$ cat src/rtl/prm_pkg.sv
// Shared types and helpers for the PRM edge-mask accumulator.
// Holds widths, FSM states and the word popcount.
package prm_pkg;

  localparam int OBS_W       = 15;
  localparam int N_EDGES_DEF = 512;
  localparam int RD_W_DEF    = 32;
  localparam int PC_W_DEF    = $clog2(RD_W_DEF + 1);

  typedef enum logic [2:0] {
    IDLE,
    RUN,
    DRAIN,
    COUNT,
    DONE
  } state_t;

  function automatic logic [PC_W_DEF-1:0] popcnt_word(
    input logic [RD_W_DEF-1:0] w
  );
    logic [PC_W_DEF-1:0] c;
    c = '0;
    for (int i = 0; i < RD_W_DEF; i++) begin
      c = c + PC_W_DEF'(w[i]);
    end
    return c;
  endfunction

endpackage

$ cat src/rtl/prm_edge_mask_accum_popcnt.sv
// Combinational popcount of one bitmap readout word.
// Module name prm_word_popcnt; used by the COUNT scan.
module prm_word_popcnt
  import prm_pkg::*;
#(
  parameter int RD_W = RD_W_DEF,
  parameter int PC_W = $clog2(RD_W + 1)
) (
  input  logic [RD_W-1:0] word_i,
  output logic [PC_W-1:0] cnt_o
);

  if (RD_W == RD_W_DEF && PC_W == PC_W_DEF) begin : g_pkg
    assign cnt_o = popcnt_word(word_i);
  end else begin : g_loop
    always_comb begin
      cnt_o = '0;
      for (int i = 0; i < RD_W; i++) begin
        cnt_o = cnt_o + PC_W'(word_i[i]);
      end
    end
  end

endmodule

$ cat src/rtl/prm_edge_mask_accum.sv
// Streams obstacle codes to the checker bank, ORs masks into a
// blocked-edge bitmap, counts blocked edges and serves word reads.
module prm_edge_mask_accum
  import prm_pkg::*;
#(
  parameter  int N_EDGES = N_EDGES_DEF,
  parameter  int RD_W    = RD_W_DEF,
  localparam int NW      = N_EDGES / RD_W,
  localparam int AW      = (NW > 1) ? $clog2(NW) : 1,
  localparam int CW      = $clog2(N_EDGES + 1),
  localparam int PCW     = $clog2(RD_W + 1)
) (
  input  logic               clk,
  input  logic               rst,
  input  logic               start,
  input  logic               obs_valid,
  input  logic [OBS_W-1:0]   obs_code,
  input  logic               obs_last,
  output logic               obs_ready,
  output logic [OBS_W-1:0]   chk_code,
  input  logic [N_EDGES-1:0] chk_mask,
  output logic               busy,
  output logic               done,
  output logic [CW-1:0]      blocked_cnt,
  input  logic [AW-1:0]      rd_addr,
  output logic [RD_W-1:0]    rd_data
);

  state_t             state_q, state_d;
  logic [N_EDGES-1:0] bitmap_q;
  logic [OBS_W-1:0]   chk_code_q;
  logic               s2_valid_q;
  logic [AW-1:0]      idx_q;
  logic [CW-1:0]      cnt_q;
  logic [RD_W-1:0]    rd_data_q;
  logic [RD_W-1:0]    word_w [NW];
  logic [PCW-1:0]     pc_w;
  logic               hs;

  for (genvar g = 0; g < NW; g++) begin : g_word
    assign word_w[g] = bitmap_q[g*RD_W +: RD_W];
  end

  prm_word_popcnt #(
    .RD_W (RD_W),
    .PC_W (PCW)
  ) u_popcnt (
    .word_i (word_w[idx_q]),
    .cnt_o  (pc_w)
  );

  assign hs = obs_valid & obs_ready;

  always_ff @(posedge clk) begin
    if (rst) state_q <= IDLE;
    else     state_q <= state_d;
  end

  always_comb begin
    state_d = state_q;
    unique case (state_q)
      IDLE:    if (start) state_d = RUN;
      RUN:     if (hs && obs_last) state_d = DRAIN;
      DRAIN:   state_d = COUNT;
      COUNT:   if (idx_q == AW'(NW - 1)) state_d = DONE;
      DONE:    state_d = IDLE;
      default: state_d = IDLE;
    endcase
  end

  always_comb begin
    obs_ready = 1'b0;
    busy      = 1'b0;
    done      = 1'b0;
    unique case (state_q)
      RUN: begin
        obs_ready = 1'b1;
        busy      = 1'b1;
      end
      DRAIN, COUNT: busy = 1'b1;
      DONE:         done = 1'b1;
      default: ;
    endcase
  end

  // Mask for a code arrives the cycle after it is registered.
  always_ff @(posedge clk) begin
    if (rst) begin
      bitmap_q   <= '0;
      chk_code_q <= '0;
      s2_valid_q <= 1'b0;
      idx_q      <= '0;
      cnt_q      <= '0;
      rd_data_q  <= '0;
    end else begin
      s2_valid_q <= hs;
      if (hs) chk_code_q <= obs_code;
      if (state_q == IDLE && start) begin
        bitmap_q <= '0;
        cnt_q    <= '0;
      end else if (s2_valid_q) begin
        bitmap_q <= bitmap_q | chk_mask;
      end
      if (state_q == DRAIN) begin
        idx_q <= '0;
      end else if (state_q == COUNT) begin
        idx_q <= idx_q + AW'(1);
        cnt_q <= cnt_q + CW'(pc_w);
      end
      rd_data_q <= word_w[rd_addr];
    end
  end

  assign chk_code    = chk_code_q;
  assign blocked_cnt = cnt_q;
  assign rd_data     = rd_data_q;

endmodule

$ cat config.mk
export PLATFORM = ihp-sg13g2
export DESIGN_NAME = prm_edge_mask_accum
export DESIGN_NICKNAME = d
export VERILOG_FILES = /design/src/rtl/prm_pkg.sv /design/src/rtl/prm_edge_mask_accum_popcnt.sv /design/src/rtl/prm_edge_mask_accum.sv
export SDC_FILE = /design/constraint.sdc
export NUM_CORES = 1
export LEC_CHECK = 0
export ABC_CLOCK_PERIOD_IN_PS = 8830
export BUFFER_PORTS_ARGS = -buffer_cell sg13g2_buf_4
export CAP_MARGIN = 10
export CORE_MARGIN = 18
export CORE_UTILIZATION = 50
export CTS_CLUSTER_DIAMETER = 60
export DETAILED_ROUTE_END_ITERATION = 8
export GPL_ROUTABILITY_DRIVEN = 0
export GPL_TIMING_DRIVEN = 0
export MAX_ROUTING_LAYER = Metal4
export PLACE_DENSITY = 0.85
export RECOVER_POWER = 25
export SLEW_MARGIN = 10
export SYNTH_ARGS = -nofsm -noshare
export SYNTH_HDL_FRONTEND = slang
export SYNTH_SLANG_ARGS = --single-unit
export TNS_END_PERCENT = 100
$ cat constraint.sdc
create_clock -name clk -period 8.83 [get_ports clk]
set_input_delay 0 -clock clk [delete_from_list [all_inputs] [get_ports clk]]
set_output_delay 0 -clock clk [all_outputs]
set_load 0.03 [all_outputs]
== Yosys cells after proc, flatten, opt, wreduce, memory -nomap -nowiden ==
Index checks and enable logic that the tools add are counted.

* Equality and inequality tests: 8
* Reduce and logical (&&, ||, !) cells: 7
* Add/sub/neg operators: 33
* Bitwise logic cells: 4
* Order comparisons: 2
* Muxes and demuxes: 16

{| class="wikitable"
|+ Operator list
! kind !! count
|-
| $or A512 B512 Y512 || 1
|-
| $bmux W32 S4 || 2
|-
| $add A6 B1 Y6 || 30
|-
| $mux W32 || 4
|-
| $mux W10 || 3
|-
| $pmux W3 S4 || 1
|-
| $add A10 B6 Y10 || 1
|-
| $ge A5 B5 Y1 const B || 2
|-
| $not A4 Y5 || 2
|-
| $mux W3 || 3
|-
| $eq A3 B2 Y1 const B || 2
|-
| $ne A2 B2 Y1 const B || 3
|-
| $add A4 B1 Y4 const B || 1
|-
| $eq A4 B4 Y1 const B || 1
|-
| $reduce_or A2 Y1 || 2
|-
| $eq A3 B1 Y1 const B || 1
|-
| $eq A3 B3 Y1 const B || 1
|-
| $logic_not A3 Y1 || 1
|-
| $mux W1 || 3
|-
| $reduce_and A3 Y1 || 1
|-
| $reduce_or A3 Y1 || 1
|-
| $add A1 B1 Y2 || 1
|-
| $logic_and A1 B1 Y1 || 2
|-
| $and A1 B1 Y1 || 1
|}

* Bits in registers: 577
* Logic and storage cells: 77
* Output and inout port bits: 60

== Depth between registers and ports, before layout ==
Gate-level depths: netlist of the first run.

* Depth after elaboration: 38
* Mapped depth: 30

== Hierarchy ==
A second synthesis of the first run with hierarchy kept.

* Cell total of the unflattened synthesis: 2,698
* Area total of the unflattened synthesis: 56,260.5 µm²

{| class="wikitable"
|+ By module, submodules not included
! module !! cells an instance !! area each (µm²) !! sequential area each (µm²) !! instances
|-
| prm_edge_mask_accum || 2,409 || 53,254.3 || 28,266.5 || 1
|-
| prm_word_popcnt || 289 || 3,006.2 || 0.0 || 1
|}

== Worst setup path after synthesis of the first run ==
No wires, ideal clock.

* Path kind: reg2reg
* Start point: reg idx_q[0]
* End point: reg cnt_q[9] (netlist: blocked_cnt[9])
* Arrival: 3,630 ps
* Stages on the path, launching flop included: 27
* Setup time: 117 ps
* Slack: 5,083 ps
* Cell sequence: dfrbpq_1 buf_16 buf_8 buf_8 buf_8 buf_4 buf_4 buf_4 mux4_1 mux4_1 xnor2_1 xor2_1 xnor2_1 xnor2_1 and2_1 buf_8 nand4_1 nand4_1 nand4_1 a221oi_1 buf_2 a21o_2 buf_8 nand3_1 buf_4 nor4_2 nand2b_1

* Longest elaborated chain between the ends: 38

{| class="wikitable"
|+ Ends and longest elaborated chain
! what !! RTL line !! text
|-
| start, declared || prm_edge_mask_accum.sv:33 || <nowiki>logic [AW-1:0] idx_q;</nowiki>
|-
| start signal, assigned || prm_edge_mask_accum.sv:107 || <nowiki>idx_q <= idx_q + AW'(1);</nowiki>
|-
| $not A4 Y5 (not written as such) * || prm_edge_mask_accum.sv:48 || <nowiki>.word_i (word_w[idx_q]),</nowiki>
|-
| $bmux W32 S4 * || prm_edge_mask_accum.sv:48 ||
|-
| $mux W32 (not written as such) * (2 in series) || prm_edge_mask_accum.sv:48 ||
|-
| $add A1 B1 Y2 || prm_pkg.sv:24 || <nowiki>c = c + PC_W_DEF'(w[i]);</nowiki>
|-
| $add A6 B1 Y6 (29 in series) || prm_pkg.sv:24 ||
|-
| $add A6 B1 Y6 * || prm_pkg.sv:24 ||
|-
| $add A10 B6 Y10 * || prm_edge_mask_accum.sv:108 || <nowiki>cnt_q <= cnt_q + CW'(pc_w);</nowiki>
|-
| $mux W10 * || prm_edge_mask_accum.sv:106 || <nowiki>end else if (state_q == COUNT) begin</nowiki>
|-
| $mux W10 * || prm_edge_mask_accum.sv:104 || <nowiki>if (state_q == DRAIN) begin</nowiki>
|-
| end signal, assigned || prm_edge_mask_accum.sv:108 ||
|-
| end, declared || prm_edge_mask_accum.sv:34 || <nowiki>logic [CW-1:0] cnt_q;</nowiki>
|}

Every way passes the cells marked *; elsewhere a longest branch is shown, timed or not. The select of a mux whose other input is x is not followed.
A chain may end at the register's enable or synchronous reset.

== Final worst setup path of the first run ==
Ends and elaborated chain as after synthesis.

==> impl_metrics.env, run 1 <==
export IMPL_antenna_found_initial=1
export IMPL_port_buffers=590
export IMPL_min_period_ns=7.39
export IMPL_die_area_mm2=0.136
export IMPL_cts_sinks=577
export IMPL_synth_cells=2632
export IMPL_syn_area_mm2=0.0555
export IMPL_final_setup_viol_count=0
export IMPL_fin_cells=4673
export IMPL_ys_types=36
export IMPL_cts_setup_buffers=0
export IMPL_clock_latency_ns=0.36
export IMPL_firstDrtPassIters=5
export IMPL_clockRootBuffer="buf_16"
export IMPL_drtAntennaViolNets=0
export IMPL_crit_path_max_fanout=8
export IMPL_fin_nets=5163
export IMPL_min_path_type="primary input to register"
export IMPL_start_util_pct=50.7
export IMPL_combPwrFrac_pct=10.5
export IMPL_grt_max_degree=17
export IMPL_crit_path_start_kind="register"
export IMPL_pwr_share_clk_pct=41.3
export IMPL_synth_top_area_cell="dfrbpq_1"
export IMPL_slew_limit_headroom_pct=72.4
export IMPL_pwr_share_seq_pct=48.3
export IMPL_dieWidth_um=369
export IMPL_yosys_register_bits=577
export IMPL_fin_setup_tns_ns=0
export IMPL_clockBufferDepth=3
export IMPL_die_y_um=369
export IMPL_grt_pass1_wl_um=339000
export IMPL_drive_gt1_share_pct=15.4
export IMPL_tapCellCount=0
export IMPL_violations="max-fanout violations"
export IMPL_placeableCoreArea_mm2=0.109
export IMPL_critical_path_required_ns=9.07
export IMPL_cts_reportedPaths_clkPinSlew_ns=0.03
export IMPL_rows=87
export IMPL_max_freq_ghz=0.135
export IMPL_status="finished, violations left"
export IMPL_yosysTopAreaCellShare_pct=51.0
export IMPL_maxCapViolations=0
export IMPL_dp_hpwl_um=165000
export IMPL_slowest_stage="buf_1"
export IMPL_syn_avg_cell_area_um2=21.1
export IMPL_via_per_inst=7.57
export IMPL_fillCellCount=3787
export IMPL_worst_ep_arrival_time_ns=7.62
export IMPL_drv_fanout=1
export IMPL_drc_errors=0
export IMPL_rsz0062_at_grt="no"
export IMPL_tightestPinTransition_ns=0.693
export IMPL_drt_iter0_markers=5309
export IMPL_max_stage_delay_ns=0.53
export IMPL_vias=35389
export IMPL_yosysSeqAreaShare_pct=51.0
export IMPL_power_leakage_nw=2460
export IMPL_power_switching_share_pct=19.5
export IMPL_cts_made_buffers=102
export IMPL_synth_area_leaders="dfrbpq_1 51%, mux4_1 21%, a21oi_1 9.1%"
export IMPL_fin_skew_ns=0.0177
export IMPL_cp_end_kind="register"
export IMPL_ios=596
export IMPL_htree_levels=4
export IMPL_vdd_ir_drop_max_mv=1.83
export IMPL_cts_tree="built"
export IMPL_dp_cells=3990
export IMPL_crit_type="register to register"
export IMPL_first_global_vias=32078
export IMPL_finalWirelength_um=253000
export IMPL_wl_per_cell_um=54.2
export IMPL_syn_to_final_growth_pct=50.8
export IMPL_grt_ovfl_total=0
export IMPL_maxSlewViolCount=0
export IMPL_cts_resized=0
export IMPL_finalCritPeriodShare_pct=83.6
export IMPL_ys_warn_count=1
export IMPL_switchingPower_mw=1.47
export IMPL_p_int_mw=6.06
export IMPL_track_usage_pct=32.4
export IMPL_pwr_density_cell_mw_per_mm2=90.1
export IMPL_finalHoldViolCount=0
-- worst paths after layout --
check | from | end | slack [ns] | cells past startpoint
min reg2reg | bitmap_q[475] | bitmap_q[475] | 0.30 | 2
max reg2reg | idx_q[0] | blocked_cnt[9] | 1.44 | 31
min | rd_addr[3] | rd_data[31] | 0.14 | 3
max | idx_q[0] | blocked_cnt[9] | 1.44 | 31
-- cell usage in the layout, fill, tap and decap left out, types with 55 or more instances in the layout --
master | netlist | routed
dfrbpq_1 | 577 | 577
nand2_1 | 68 | 68
dlygate4sd3_1 | 0 | 533
and2_1 | 55 | 55
mux4_1 | 312 | 312
a21oi_1 | 557 | 557
nor2_1 | 561 | 561
buf_16 | 3 | 123
tiehi | 1 | 577
buf_1 | 199 | 451
buf_4 | 14 | 544
-- cell type report --
type,count,area (µm²),area share (%)
multi-input combinational,1787,24800,29.7
antenna,1,5.44,0.00651
tie,577,4190,5.01
inverter,20,109,0.130
clock inverter,21,149,0.178
clock buffer,128,5630,6.73
timing repair buffer,1315,18200,21.8
sequential,577,28300,33.8
buffer,247,2250,2.69
-- kinds of logic after synthesis --
| kind of cell | count (synthesis) | share of synthesized area (%) |
|---|---|---|
| xor gates and xnor gates | 52 | 1.36 |
| muxes | 328 | 22.0 |
| AOI/OAI and AO/OA | 632 | 10.6 |
| DFF | 577 | 51.0 |
| and+or+nand+nor | 775 | 10.9 |
| buffers and inverters | 267 | 4.26 |
| other | 1 | 0.0131 |
-- power by group through the flow --
stage	Combinational (mW)	Sequential (mW)	Clock (mW)
3_5_place_dp	0.568	3.66	0
4_1_cts	0.730	3.63	2.96
3_3_place_gp	0.532	3.66	0
6_report	0.789	3.64	3.11
2_1_floorplan	0.276	3.65	0
5_1_grt	0.807	3.64	3.15
-- state kept, by name, indices dropped and copies added, names as in the netlist --
register	count
rd_data	32
bitmap_q	512
chk_code	15
idx_q	4
blocked_cnt	10
state_q	3
s2_valid_q	1
-- worst max-delay path: cells and delay by family, from the launching register on --
family	cells	cell delay, ns
multiplexers	2	0.68
AO/OA/AOI/OAI	2	0.31
XOR/XNOR	4	0.96
buffers and inverters	16	4.11
AND/OR/NAND/NOR	7	0.97
flip-flops	1	0.21
-- metrics by stage --
step | power (mW) | util, % | cell area (µm²) | hold slack (ns) | setup WS [ns]
2_1_floorplan | 3.93 | - | 59700 | 0.106 | 5.08
3_3_place_gp | 4.19 | 62.4 | 68200 | 0.173 | 4.13
3_5_place_dp | 4.23 | 63.6 | 69600 | 0.177 | 1.77
4_1_cts | 7.32 | 76.9 | 84100 | 0.00514 | 1.78
5_1_grt | 7.59 | 76.5 | 83700 | 0.0827 | 1.25
6_report | 7.54 | 76.5 | 83700 | 0.137 | 1.44
-- synthesized netlist by cell type --
cell type	number
a21o_1	15
a21o_2	1
a21oi_1	557
a21oi_2	1
a221oi_1	8
a22oi_1	21
and2_1	55
and3_1	7
and4_1	4
buf_1	199
buf_16	3
buf_2	18
buf_4	14
buf_8	13
dfrbpq_1	577
inv_1	20
mux2_1	16
mux4_1	312
nand2_1	68
nand2b_1	11
nand3_1	14
nand3b_1	3
nand4_1	12
nor2_1	561
nor2b_1	8
nor3_1	9
nor3_2	1
nor4_1	4
nor4_2	1
o21ai_1	29
or2_1	10
or3_1	5
or4_1	2
tiehi	1
xnor2_1	41
xor2_1	11
-- layer usage --
layer | vias up | share of wire (%) | wire, µm | GRT usage (%)
Metal4 | 0 | 18 | 46100 | 7.79
Metal5 | - | 0 | 0 | -
Metal2 | 17256 | 43 | 110000 | 57.6
Metal1 | 13831 | - | - | -
Metal3 | 4302 | 38 | 97400 | 32.0
-- repair_timing --
item | in CTS | in global routing
hold buffers | 533 | 0
endpoints found under the setup margin | 0 | 0
endpoints found under the hold margin | 532 | 0
Power figures use the tool's default switching activity.
==> run 2, diff against run 1 <==
--- a/config.mk
+++ b/config.mk
@@ -5,7 +5,7 @@
 export SDC_FILE = /design/constraint.sdc
 export NUM_CORES = 1
 export LEC_CHECK = 0
-export ABC_CLOCK_PERIOD_IN_PS = 8830
+export ABC_CLOCK_PERIOD_IN_PS = 6400
 export BUFFER_PORTS_ARGS = -buffer_cell sg13g2_buf_4
 export CAP_MARGIN = 10
 export CORE_MARGIN = 18
@@ -15,7 +15,7 @@
 export GPL_ROUTABILITY_DRIVEN = 0
 export GPL_TIMING_DRIVEN = 0
 export MAX_ROUTING_LAYER = Metal4
-export PLACE_DENSITY = 0.85
+export PLACE_DENSITY = 0.88
 export RECOVER_POWER = 25
 export SLEW_MARGIN = 10
 export SYNTH_ARGS = -nofsm -noshare
==> constraint.sdc (replaced) <==
create_clock -name clk -period 6.4 [get_ports clk]
set_input_delay 0 -clock clk [delete_from_list [all_inputs] [get_ports clk]]
set_output_delay 0 -clock clk [all_outputs]
set_load 0.03 [all_outputs]
==> impl_metrics.env, run 2 (synthesized netlist as in run 1, its figures left out) <==
export IMPL_status="finished, violations left"
export IMPL_violations="max-fanout violations"
export IMPL_die_y_um=369
export IMPL_fillCellCount=3731
export IMPL_cts_sinks=577
export IMPL_crit_buf_inv=15
export IMPL_vias=35468
export IMPL_rsz0062_at_grt="no"
export IMPL_min_period_ns=6.32
export IMPL_vdd_ir_drop_max_mv=2.60
export IMPL_post_dp_cell_area_mm2=0.0696
export IMPL_setup_slack_ns=0.0799
export IMPL_crit_top_cell="buf_1"
export IMPL_maxSlewViolCount=0
export IMPL_placeableCoreArea_mm2=0.109
export IMPL_wl_metal4_um=47000
export IMPL_stdcell_area_mm2=0.0837
export IMPL_holdWs_ns=0.115
export IMPL_fin_nets=5162
export IMPL_cts_setup_buffers=0
export IMPL_via_per_inst=7.59
export IMPL_crit_family="buffers and inverters"
export IMPL_dp_hpwl_um=167000
export IMPL_regMostFlops="bitmap_q"
export IMPL_final_setup_viol_count=0
export IMPL_power_leakage_nw=2470
export IMPL_grt_ovfl_total=0
export IMPL_dieWidth_um=369
export IMPL_tapCellCount=0
export IMPL_antenna_found_initial=2
export IMPL_layout_common_cells="577 x dfrbpq_1, 577 x tiehi, 561 x nor2_1, 557 x a21oi_1, 544 x buf_4"
export IMPL_min_path_type="primary input to register"
export IMPL_syn_to_final_growth_pct=50.8
export IMPL_track_usage_pct=33.1
export IMPL_max_freq_ghz=0.158
export IMPL_finalHoldViolCount=0
export IMPL_drv_fanout=1
export IMPL_slowest_stage="buf_1"
export IMPL_worst_ep_arrival_time_ns=6.54
export IMPL_finalWirelength_um=257000
export IMPL_largest_register_ffs=512
export IMPL_wl_per_cell_um=55.1
export IMPL_drtAntennaViolNets=0
export IMPL_grt_max_degree=17
export IMPL_critical_path_required_ns=6.62
export IMPL_max_stage_delay_ns=0.48
export IMPL_rows=87
export IMPL_crit_path_start_kind="register"
export IMPL_clockRootBuffer="buf_16"
export IMPL_first_global_vias=32712
export IMPL_firstDrtPassIters=8
export IMPL_slew_limit_headroom_pct=71.9
export IMPL_cts_tree="built"
export IMPL_die_area_mm2=0.136
export IMPL_cts_made_buffers=101
export IMPL_pwr_density_cell_mw_per_mm2=124
export IMPL_cts_reportedPaths_clkPinSlew_ns=0.02
export IMPL_cp_end_kind="register"
export IMPL_p_total_mw=10.4
export IMPL_routedLengthmetal2_um=110000
export IMPL_ios=596
export IMPL_clock_latency_ns=0.37
export IMPL_finalCritPeriodShare_pct=98.8
export IMPL_clockBufferDepth=3
export IMPL_drc_errors=0
export IMPL_port_buffers=590
export IMPL_maxCapViolations=0
export IMPL_grt_pass1_wl_um=345000
export IMPL_crit_type="register to register"
export IMPL_drive_gt1_share_pct=15.4
export IMPL_tightestPinTransition_ns=0.704
export IMPL_metal3_length_um=100000
export IMPL_drt_iter0_markers=4988
export IMPL_fin_skew_ns=0.0209
export IMPL_crit_path_max_fanout=8
export IMPL_htree_levels=4
export IMPL_dpl_worst_slack_ns=-0.0649
export IMPL_start_util_pct=50.7
[run 2: changes by cell type in the layout (fill, tap and decap cells not counted)]
cell	delta
buf_8	-2
buf_2	+4
inv_2	-3
buf_1	-4
buf_16	+1
antennanp	+1
[run 2: layer usage]
metal   share of wire (%)  GRT usage [%]
Metal3                 39           32.9
Metal2                 43           57.7
Metal4                 18           8.67
Metal5                  0              -
[run 2: stage by stage]
stage | instances | util [%] | TNS, ns
floorplan | 3208 | - | 0
global placement | 3798 | 62.4 | 0
detailed placement | 3990 | 63.6 | -0.103
CTS | 4668 | 76.9 | 0
global route | 4670 | 76.5 | 0
finish | 4670 | 76.5 | 0
[run 2: path summary, 6_finish.rpt]
| path | from | endpoint | slack [ns] | cells after the start |
|---|---|---|---|---|
| max | idx_q[2] | blocked_cnt[7] | 0.08 | 30 |
| min | obs_valid | chk_code[0] | 0.11 | 5 |
| max reg2reg | idx_q[2] | blocked_cnt[7] | 0.08 | 30 |
| min reg2reg | bitmap_q[339] | bitmap_q[339] | 0.30 | 2 |
[run 2: worst min-delay path, cell delays in order]
cell and delay (ns):
buf_4 0.07, and3_1 0.09, buf_1 0.14, nand2_1 0.07, a21oi_1 0.07
[run 2: layout make-up]
type,count,area (µm²),area share [%]
clock inverters,18,127,0.152
multi-input cells,1787,24800,29.7
clock buffers,127,5630,6.73
diodes,2,10.9,0.0130
repair buffers,1315,18200,21.8
flip-flops and latches,577,28300,33.8
tie cells,577,4190,5.01
plain buffers,247,2250,2.69
inverters,20,109,0.130
[run 2: timing repair]
action	CTS	global route
endpoints found under the setup margin	4	7
hold endpoints to repair	532	0
hold buffers	533	0
resized for setup	1	3
[run 2: where the power goes]
group | switching, mW | internal (mW) | total [mW]
Clock | 1.46 | 2.83 | 4.29
Combinational | 0.528 | 0.567 | 1.10
Sequential | 0.0474 | 4.97 | 5.02
==> run 3, diff against run 2 <==
--- a/config.mk
+++ b/config.mk
@@ -8,7 +8,7 @@
 export ABC_CLOCK_PERIOD_IN_PS = 6400
 export BUFFER_PORTS_ARGS = -buffer_cell sg13g2_buf_4
 export CAP_MARGIN = 10
-export CORE_MARGIN = 18
+export CORE_MARGIN = 24
 export CORE_UTILIZATION = 50
 export CTS_CLUSTER_DIAMETER = 60
 export DETAILED_ROUTE_END_ITERATION = 8
==> impl_metrics.env, run 3 (synthesized netlist as in run 1, its figures left out) <==
export IMPL_status="finished, violations left"
export IMPL_violations="max-fanout violations"
export IMPL_cts_made_buffers=103
export IMPL_finalHoldViolCount=0
export IMPL_reg2reg_depth=30
export IMPL_drtAntennaViolNets=0
export IMPL_htree_levels=4
export IMPL_cp_startpoint="idx_q[1]"
export IMPL_die_y_um=381
export IMPL_vias=36431
export IMPL_fin_skew_ns=0.0208
export IMPL_finalWirelength_um=270000
export IMPL_start_util_pct=50.7
export IMPL_rr_startpoint="idx_q[1]"
export IMPL_worst_ep_arrival_time_ns=6.51
export IMPL_grt_pass1_wl_um=357000
export IMPL_grt_ovfl_total=0
export IMPL_holdPathStages=3
export IMPL_cp_end_kind="register"
export IMPL_holdWs_ns=0.101
export IMPL_clockBufferDepth=3
export IMPL_rows=87
export IMPL_final_util_pct=76.6
export IMPL_grt_max_degree=17
export IMPL_placeableCoreArea_mm2=0.109
export IMPL_drc_errors=0
export IMPL_pwr_share_clk_pct=41.3
export IMPL_drive_gt1_share_pct=15.6
export IMPL_crit_path_max_fanout=8
export IMPL_cts_tree="built"
export IMPL_stdcell_area_mm2=0.0838
export IMPL_reg2reg_to="blocked_cnt[9]"
export IMPL_rsz0062_at_grt="no"
export IMPL_fillCellCount=3758
export IMPL_ff2ff_setup_slack_ns=0.13
export IMPL_max_stage_delay_ns=0.42
export IMPL_power_switching_share_pct=20.1
export IMPL_cts_sinks=577
export IMPL_via_per_inst=7.77
export IMPL_dieWidth_um=381
export IMPL_syn_to_final_growth_pct=51.0
export IMPL_vdd_ir_drop_max_mv=1.49
export IMPL_p_int_mw=8.34
export IMPL_wl_per_cell_um=57.6
export IMPL_slowest_stage="buf_1"
export IMPL_pwr_density_cell_mw_per_mm2=125
export IMPL_crit_path_start_kind="register"
export IMPL_cts_reportedPaths_clkPinSlew_ns=0.03
export IMPL_drv_fanout=1
export IMPL_min_path_type="primary input to register"
export IMPL_switchingPower_mw=2.10
export IMPL_finalCritPeriodShare_pct=97.9
export IMPL_antenna_found_initial=5
export IMPL_maxSlewViolCount=0
export IMPL_combPwrFrac_pct=10.6
export IMPL_cts_setup_buffers=0
export IMPL_slew_limit_headroom_pct=72.3
export IMPL_final_setup_viol_count=0
export IMPL_ios=596
export IMPL_crit_path_end="blocked_cnt[9]"
export IMPL_port_buffers=590
export IMPL_layout_common_cells="577 x dfrbpq_1, 577 x tiehi, 561 x nor2_1, 557 x a21oi_1, 544 x buf_4"
export IMPL_crit_type="register to register"
export IMPL_power_leakage_nw=2460
export IMPL_largest_register_ffs=512
export IMPL_fin_setup_tns_ns=0
export IMPL_clockRootBuffer="buf_16"
export IMPL_post_dp_cell_area_mm2=0.0696
export IMPL_clock_latency_ns=0.36
export IMPL_min_period_ns=6.27
export IMPL_track_usage_pct=32.5
export IMPL_pwr_share_seq_pct=48.1
export IMPL_tightestPinTransition_ns=0.693
export IMPL_maxCapViolations=0
export IMPL_critical_path_required_ns=6.64
export IMPL_drt_iter0_markers=5184
export IMPL_tapCellCount=0
export IMPL_dp_hpwl_um=170000
export IMPL_die_area_mm2=0.145
export IMPL_regMostFlops="bitmap_q"
export IMPL_fin_nets=5168
export IMPL_firstDrtPassIters=5
export IMPL_max_freq_ghz=0.160
export IMPL_first_global_vias=33011
==> run 3: how the worst min path moves through the flow <==
stage / start / to
after floorplan: obs_code[0] / chk_code[0]
after global placement: obs_code[3] / chk_code[3]
after detailed placement: obs_code[14] / chk_code[14]
after CTS: obs_valid / chk_code[0]
after global routing: rd_addr[3] / rd_data[0]
final: rd_addr[3] / rd_data[0]
==> run 3: repair_timing <==
action / CTS / global route
hold buffers: 537 / 0
gates cloned: 0 / 0
gates resized for setup: 1 / 7
setup endpoints to repair: 6 / 7
hold endpoints to repair: 533 / 0
==> run 3: metal layers <==
metal	vias to the layer above	routed length (µm)	GRT usage, %
Metal1	13851	-	-
Metal2	17632	114000	56.6
Metal3	4948	102000	31.7
Metal4	0	53400	9.51
Metal5	-	0	-
==> run 3: per-stage QoR <==
stage | power [mW] | worst slack (ns) | std cells
3_3_place_gp | 5.77 | 1.62 | 3798
5_1_grt | 10.5 | 0.0394 | 4687
4_1_cts | 10.1 | 0.0608 | 4683
3_5_place_dp | 5.83 | -0.226 | 3990
6_report | 10.4 | 0.134 | 4687
2_1_floorplan | 5.42 | 2.65 | 3208
==> run 3: power groups by stage <==
| stage | Clock, mW | Combinational (mW) | Sequential (mW) |
|---|---|---|---|
| after floorplan | 0 | 0.381 | 5.04 |
| final | 4.32 | 1.11 | 5.02 |
| after global placement | 0 | 0.726 | 5.04 |
| after CTS | 4.08 | 1.01 | 5.01 |
| after global routing | 4.35 | 1.13 | 5.02 |
| after detailed placement | 0 | 0.781 | 5.05 |
==> run 3: final cells by class <==
type	instances	area [µm²]	area share, %
flip-flops and latches	577	28300	33.7
multi-input cells	1787	24800	29.7
repair buffers	1319	18300	21.9
clock buffers	125	5560	6.64
tie cells	577	4190	5.00
plain buffers	247	2250	2.69
clock inverters	31	214	0.256
inverters	20	109	0.130
diodes	4	21.8	0.0260
==> run 3: worst max-delay path: cells and delay by family, from the launching register on <==
kind	cells	cell delay (ns)
buffers and inverters	15	2.92
AO/OA/AOI/OAI	2	0.31
XOR/XNOR	4	1.02
AND/OR/NAND/NOR	7	1.09
flip-flops	1	0.21
multiplexers	2	0.56
